$ cat src/rtl/ext_spi_master_if.sv
// Request/response channel between the controller fabric and ext_spi_master.
// The fabric side uses the master modport; the SPI engine uses the slave modport.
interface ext_spi_master_if;
    logic       req_valid;
    logic       req_ready;
    logic [2:0] req_reg;
    logic [7:0] req_data;
    logic       rsp_valid;
    logic [7:0] rsp_data;
    logic       rsp_err;

    modport master (
        output req_valid,
        output req_reg,
        output req_data,
        input  req_ready,
        input  rsp_valid,
        input  rsp_data,
        input  rsp_err
    );

    modport slave (
        input  req_valid,
        input  req_reg,
        input  req_data,
        output req_ready,
        output rsp_valid,
        output rsp_data,
        output rsp_err
    );
endinterface

$ cat src/rtl/ext_spi_master.sv
// SPI master for the CPLD 0xDF port-emulation slave: one 16-bit frame per request,
// returns the bus snapshot and flags a bad 0xEE marker.
module ext_spi_master #(
    parameter int unsigned CLK_DIV = 4,
    parameter int unsigned GAP     = 4
) (
    input  logic                    clk,
    input  logic                    rst_n,
    ext_spi_master_if.slave         bus,
    output logic                    o_busy,
    output logic                    o_sck,
    output logic                    o_ss_n,
    output logic                    o_mosi,
    input  logic                    i_miso
);

    localparam int unsigned CNT_MAX = (CLK_DIV > GAP) ? CLK_DIV : GAP;
    localparam int unsigned CW      = (CNT_MAX > 1) ? $clog2(CNT_MAX) : 1;
    localparam logic [CW-1:0] DIV_LAST = CW'(CLK_DIV - 1);
    localparam logic [CW-1:0] GAP_LAST = CW'(GAP - 1);
    localparam logic [7:0]    MARKER   = 8'hEE;

    typedef enum logic [2:0] {
        StIdle,
        StSetup,
        StHigh,
        StLow,
        StGap
    } state_e;

    state_e         r_state, w_state_nxt;
    logic [CW-1:0]  r_cnt, w_cnt_nxt;
    logic [3:0]     r_bit, w_bit_nxt;
    logic [15:0]    r_tx, w_tx_nxt;
    logic [15:0]    r_rx, w_rx_nxt;
    logic           r_sck, w_sck_nxt;
    logic           r_ss_n, w_ss_n_nxt;
    logic           r_mosi, w_mosi_nxt;
    logic           r_ready, w_ready_nxt;
    logic           r_busy, w_busy_nxt;
    logic           r_rsp_valid, w_rsp_valid_nxt;
    logic [7:0]     r_rsp_data, w_rsp_data_nxt;
    logic           r_rsp_err, w_rsp_err_nxt;

    logic [15:0]    w_word;
    logic           w_div_done;
    logic           w_gap_done;

    assign w_word     = {5'b00000, bus.req_reg, bus.req_data};
    assign w_div_done = (r_cnt == DIV_LAST);
    assign w_gap_done = (r_cnt == GAP_LAST);

    always_ff @(posedge clk or negedge rst_n) begin
        if (!rst_n) begin
            r_state     <= StIdle;
            r_cnt       <= '0;
            r_bit       <= '0;
            r_tx        <= '0;
            r_rx        <= '0;
            r_sck       <= 1'b0;
            r_ss_n      <= 1'b1;
            r_mosi      <= 1'b0;
            r_ready     <= 1'b1;
            r_busy      <= 1'b0;
            r_rsp_valid <= 1'b0;
            r_rsp_data  <= '0;
            r_rsp_err   <= 1'b0;
        end else begin
            r_state     <= w_state_nxt;
            r_cnt       <= w_cnt_nxt;
            r_bit       <= w_bit_nxt;
            r_tx        <= w_tx_nxt;
            r_rx        <= w_rx_nxt;
            r_sck       <= w_sck_nxt;
            r_ss_n      <= w_ss_n_nxt;
            r_mosi      <= w_mosi_nxt;
            r_ready     <= w_ready_nxt;
            r_busy      <= w_busy_nxt;
            r_rsp_valid <= w_rsp_valid_nxt;
            r_rsp_data  <= w_rsp_data_nxt;
            r_rsp_err   <= w_rsp_err_nxt;
        end
    end

    always_comb begin
        w_state_nxt     = r_state;
        w_cnt_nxt       = r_cnt;
        w_bit_nxt       = r_bit;
        w_tx_nxt        = r_tx;
        w_rx_nxt        = r_rx;
        w_sck_nxt       = r_sck;
        w_ss_n_nxt      = r_ss_n;
        w_mosi_nxt      = r_mosi;
        w_ready_nxt     = r_ready;
        w_busy_nxt      = r_busy;
        w_rsp_valid_nxt = 1'b0;
        w_rsp_data_nxt  = r_rsp_data;
        w_rsp_err_nxt   = r_rsp_err;

        unique case (r_state)
            StIdle: begin
                if (bus.req_valid) begin
                    // r_tx holds the bits still to send, MSB-aligned
                    w_state_nxt = StSetup;
                    w_cnt_nxt   = '0;
                    w_bit_nxt   = '0;
                    w_tx_nxt    = {w_word[14:0], 1'b0};
                    w_mosi_nxt  = w_word[15];
                    w_ss_n_nxt  = 1'b0;
                    w_ready_nxt = 1'b0;
                    w_busy_nxt  = 1'b1;
                end
            end
            StSetup: begin
                if (w_div_done) begin
                    w_state_nxt = StHigh;
                    w_cnt_nxt   = '0;
                    w_sck_nxt   = 1'b1;
                end else begin
                    w_cnt_nxt = r_cnt + 1'b1;
                end
            end
            StHigh: begin
                if (w_div_done) begin
                    w_state_nxt = StLow;
                    w_cnt_nxt   = '0;
                    w_sck_nxt   = 1'b0;
                    w_rx_nxt    = {r_rx[14:0], i_miso};
                end else begin
                    w_cnt_nxt = r_cnt + 1'b1;
                end
            end
            StLow: begin
                if (w_div_done) begin
                    w_cnt_nxt = '0;
                    if (r_bit == 4'd15) begin
                        w_state_nxt     = StGap;
                        w_ss_n_nxt      = 1'b1;
                        w_mosi_nxt      = 1'b0;
                        w_rsp_valid_nxt = 1'b1;
                        w_rsp_data_nxt  = r_rx[7:0];
                        w_rsp_err_nxt   = (r_rx[15:8] != MARKER);
                    end else begin
                        // next bit goes out with the rising edge
                        w_state_nxt = StHigh;
                        w_bit_nxt   = r_bit + 4'd1;
                        w_sck_nxt   = 1'b1;
                        w_mosi_nxt  = r_tx[15];
                        w_tx_nxt    = {r_tx[14:0], 1'b0};
                    end
                end else begin
                    w_cnt_nxt = r_cnt + 1'b1;
                end
            end
            StGap: begin
                if (w_gap_done) begin
                    w_state_nxt = StIdle;
                    w_cnt_nxt   = '0;
                    w_ready_nxt = 1'b1;
                    w_busy_nxt  = 1'b0;
                end else begin
                    w_cnt_nxt = r_cnt + 1'b1;
                end
            end
            default: begin
                w_state_nxt = StIdle;
                w_cnt_nxt   = '0;
                w_sck_nxt   = 1'b0;
                w_ss_n_nxt  = 1'b1;
                w_mosi_nxt  = 1'b0;
                w_ready_nxt = 1'b1;
                w_busy_nxt  = 1'b0;
            end
        endcase
    end

    assign bus.req_ready = r_ready;
    assign bus.rsp_valid = r_rsp_valid;
    assign bus.rsp_data  = r_rsp_data;
    assign bus.rsp_err   = r_rsp_err;
    assign o_busy        = r_busy;
    assign o_sck         = r_sck;
    assign o_ss_n        = r_ss_n;
    assign o_mosi        = r_mosi;

endmodule

$ cat src/flat_wrapper.sv
// flat-port wrapper written by rule: the top's interface ports become plain ports
module ext_spi_master_flat 
#(
    parameter int unsigned CLK_DIV = 4,
    parameter int unsigned GAP     = 4
)
  (clk, rst_n, o_busy, o_sck, o_ss_n, o_mosi, i_miso, bus_req_valid, bus_req_reg, bus_req_data, bus_req_ready, bus_rsp_valid, bus_rsp_data, bus_rsp_err);
  ext_spi_master_if bus_i ();
  input  logic clk;
  input  logic rst_n;
  output logic o_busy;
  output logic o_sck;
  output logic o_ss_n;
  output logic o_mosi;
  input  logic i_miso;
  input wire logic [$bits(bus_i.req_valid)-1:0] bus_req_valid;
  input wire logic [$bits(bus_i.req_reg)-1:0] bus_req_reg;
  input wire logic [$bits(bus_i.req_data)-1:0] bus_req_data;
  output wire logic [$bits(bus_i.req_ready)-1:0] bus_req_ready;
  output wire logic [$bits(bus_i.rsp_valid)-1:0] bus_rsp_valid;
  output wire logic [$bits(bus_i.rsp_data)-1:0] bus_rsp_data;
  output wire logic [$bits(bus_i.rsp_err)-1:0] bus_rsp_err;
  assign bus_i.req_valid = bus_req_valid;
  assign bus_i.req_reg = bus_req_reg;
  assign bus_i.req_data = bus_req_data;
  assign bus_req_ready = bus_i.req_ready;
  assign bus_rsp_valid = bus_i.rsp_valid;
  assign bus_rsp_data = bus_i.rsp_data;
  assign bus_rsp_err = bus_i.rsp_err;
  ext_spi_master #(.CLK_DIV(CLK_DIV), .GAP(GAP)) u_core (.clk(clk), .rst_n(rst_n), .bus(bus_i), .o_busy(o_busy), .o_sck(o_sck), .o_ss_n(o_ss_n), .o_mosi(o_mosi), .i_miso(i_miso));
endmodule
$ cat config.mk
export PLATFORM = ihp-sg13g2
export DESIGN_NAME = ext_spi_master_flat
export DESIGN_NICKNAME = d
export VERILOG_FILES = /design/src/rtl/ext_spi_master_if.sv /design/src/rtl/ext_spi_master.sv /design/src/flat_wrapper.sv
export SDC_FILE = /design/constraint.sdc
export NUM_CORES = 1
export LEC_CHECK = 0
export BUFFER_PORTS_ARGS = -buffer_cell sg13g2_buf_2
export CAP_MARGIN = 0
export CORE_MARGIN = 35
export CORE_UTILIZATION = 39
export CTS_BUF_LIST = sg13g2_buf_8
export CTS_CLUSTER_SIZE = 5
export DETAILED_ROUTE_END_ITERATION = 6
export PLACE_DENSITY_LB_ADDON = 0.12
export SKIP_CTS_REPAIR_TIMING = 1
export SLEW_MARGIN = 20
export SYNTH_ARGS = -nofsm -noshare
export SYNTH_HDL_FRONTEND = slang
export SYNTH_SLANG_ARGS = --single-unit
$ cat constraint.sdc
create_clock -name clk -period 1.3 [get_ports clk]
set_input_delay 0.195 -clock clk [delete_from_list [all_inputs] [get_ports clk]]
set_output_delay 0.195 -clock clk [all_outputs]
set_load 0.02 [all_outputs]
==> flow_summary.json <==
{
  "switching_share": 0.240,
  "period_minus_slack_ns": 1.18,
  "overflow": 0,
  "dpl.cell_count": 271,
  "rsz0062_at_grt": "false",
  "syn_inst": 218,
  "drtIter0Drc": 77,
  "insertion_delay_ns": 0.18,
  "combinationalPowerShare": 0.281,
  "p_switching_mw": 1.40,
  "num_vias": 1688,
  "skew_ns": 0.00385,
  "wl_metal3_mm": 3.45,
  "start_util": 0.416,
  "crit_arrival_ns": 1.24,
  "final_cell_mix": "dfrbpq_1 (55), mux2_1 (42), buf_2 (36), buf_1 (25), o21ai_1 (24)",
  "clkTransAtPathRegs_ns": 0.03,
  "slew_headroom": 0.875,
  "synthXorXnorAreaFrac": 0.00317,
  "dp_hpwl_mm": 5.84,
  "cap_viol_max_count": 0,
  "synth_comb_area_leader": "multiplexers",
  "htree_num_levels": 3,
  "crit_path_end_kind": "flop",
  "irDropWorstVdd_mv": 8.65,
  "finalSetupViolCount": 0,
  "viasPerCell": 6.01,
  "placed_area_sq_um": 4970,
  "die_w_um": 178,
  "clock-root-buffer": "buf_8",
  "cp_slowest_stage_delay_ns": 0.23,
  "fin_cells": 281,
  "wl_metal2_mm": 3.98,
  "cts_buffers": 9,
  "drv_fanout": 0,
  "n_antenna_cell": 0,
  "grt_pass1_vias": 1891,
  "synth_nets": 233,
  "gp_congestion": 0.487,
  "io_pins": 30,
  "tightest_slew_ns": 0.314,
  "finalSetupTns_ns": 0,
  "critPathLaunchType": "flop",
  "wl_metal4_um": 10,
  "taps": 0,
  "layout_commonest_cell": "dfrbpq_1",
  "drc": 0,
  "holdCritPathClass": "in -> reg",
  "synth_area_sq_um": 4580,
  "synthFlopType": "dfrbpq_1",
  "ys_seq_elements": 55,
  "yosysWarningCount": 1,
  "cpLargestDelayFamily": "buffers and inverters",
  "muxShareOfSynthArea": 0.166,
  "yosys.area_share.simple": 0.115,
  "antenna_found_initial": 0,
  "slowest_stage": "dfrbpq_1",
  "cp.required_ns": 1.35,
  "final_cell_area_sq_um": 5180,
  "pwr_density_cell_nw_per_um2": 1130,
  "core_area_sq_um": 11000,
  "crit_type": "reg -> reg",
  "status": "complete, no violations",
  "nNetsFinal": 297,
  "finalWirelength_mm": 7.44,
  "crit_chain": "buf_1 > nor2_2 > a22oi_1 > o21ai_1 > buf_2 > mux2_1",
  "power_frac_clock": 0.155,
  "maxSlewViolCount": 0,
  "post-route-period-util": 0.910,
  "pwr-share-seq": 0.564,
  "path_buf_inv": 2,
  "dieArea_sq_um": 31800,
  "synth.distinct_cells": 31,
  "routedWlPerCell_um": 26.5,
  "final_core_util": 0.470,
  "areaGrowthSynthToFinish_pct": 13.1,
  "portBuffers": 29,
  "cts.sinks": 55,
  "intPower_mw": 4.43,
  "seq_area_frac_synth": 0.588,
  "row_count": 27,
  "p_total_mw": 5.84,
  "clockBufferDepth": 2,
  "grt_max_degree": 9,
  "drive_above_1_share": 0.178,
  "finalHoldViolCount": 0,
  "p_leak_nw": 395,
  "cp_max_fo": 8,
  "synth_compound_area_frac": 0.0764,
  "grt_pass1_wl_mm": 11.9,
  "grt_usage": 0.0334,
  "clock.fmax_mhz": 845,
  "dieHeight_um": 178,
  "firstDrtPassIters": 4,
  "syn_area_per_cell_sq_um": 21.0,
  "cts_tree": "done",
  "ant_nets": 0
}
power by group through the flow:
stage | logic [mW] | clock network (mW) | registers, mW
4_1_cts | 1.67 | 0.929 | 3.30
2_1_floorplan | 1.36 | 0 | 3.28
3_5_place_dp | 1.65 | 0 | 3.32
5_1_grt | 1.82 | 0.988 | 3.35
3_3_place_gp | 1.64 | 0 | 3.32
6_report | 1.64 | 0.904 | 3.29
routing by layer:
layer	vias up	part of all wire	GRT usage
Metal1	936	-	-
Metal3	4	0.46	0.0580
Metal4	0	0.0013	0
Metal2	748	0.54	0.0775
Metal5	-	0	0
cell usage after synthesis, types with 3 or more instances:
| library cell | instances | area, sq um |
|---|---|---|
| nand3_1 | 5 | 45.4 |
| dfrbpq_1 | 55 | 2690 |
| o21ai_1 | 24 | 218 |
| a21oi_1 | 8 | 72.6 |
| nor2_1 | 7 | 50.8 |
| inv_1 | 15 | 81.6 |
| nand4_1 | 3 | 32.7 |
| buf_4 | 3 | 43.5 |
| nor3_1 | 6 | 54.4 |
| mux2_1 | 42 | 762 |
| nand2_1 | 18 | 131 |
| a22oi_1 | 3 | 32.5 |
| and2_1 | 3 | 27.2 |
| nor2b_1 | 3 | 27.2 |
| buf_2 | 3 | 27.2 |
worst paths after layout:
| kind | slack (ns) | to | startpoint | cells past startpoint |
|---|---|---|---|---|
| setup / recovery | 0.12 | u_core.r_tx[5] | u_core.r_state[1] | 6 |
| hold / removal | 0.22 | u_core.r_rx[0] | i_miso | 2 |
| setup reg to reg | 0.12 | u_core.r_tx[5] | u_core.r_state[1] | 6 |
| hold reg to reg | 0.28 | u_core.r_tx[15] | u_core.r_tx[15] | 2 |
| max in group asynchronous | 0.69 | u_core.r_tx[9] | rst_n | 3 |
| min in group asynchronous | 0.26 | u_core.r_rx[2] | rst_n | 1 |
worst register-to-register path, stage by stage, from the launching register on:
cell,delay (ns)
dfrbpq_1,0.23
buf_1,0.11
nor2_2,0.06
a22oi_1,0.12
o21ai_1,0.17
buf_2,0.19
mux2_1,0.19
sequential cells by signal, summed over array words and instances, names as in the netlist:
signal and count:
u_core.r_rx 16, u_core.r_tx 15, u_core.bus.rsp_data 8, u_core.r_bit 4, u_core.r_state 3, u_core.r_cnt 2, u_core.bus.req_ready 1, u_core.bus.rsp_err 1
u_core.bus.rsp_valid 1, u_core.o_busy 1, u_core.o_mosi 1, u_core.o_sck 1, u_core.o_ss_n 1
metrics by stage:
step	hold slack, ns	setup WS (ns)
final	0.221	0.117
after global routing	0.205	0.0191
after CTS	0.215	0.0966
after detailed placement	0.277	0.122
after global placement	0.272	0.0999
after floorplan	0.263	0.175
logic make-up after synthesis:
family / count (synthesis)
simple gates: 58
buf+inv: 25
xor+xnor: 1
flops: 55
compound gates: 37
mux: 42
final cells by class:
type                    instances  area, sq um
fillers                       635         5840
repair buffers                 63          537
clock inverters                 1         5.44
clock buffers                   9          212
inverters                      15         81.6
multi-input cells             138         1650
flip-flops and latches         55         2690
Power figures use the tool's default switching activity.
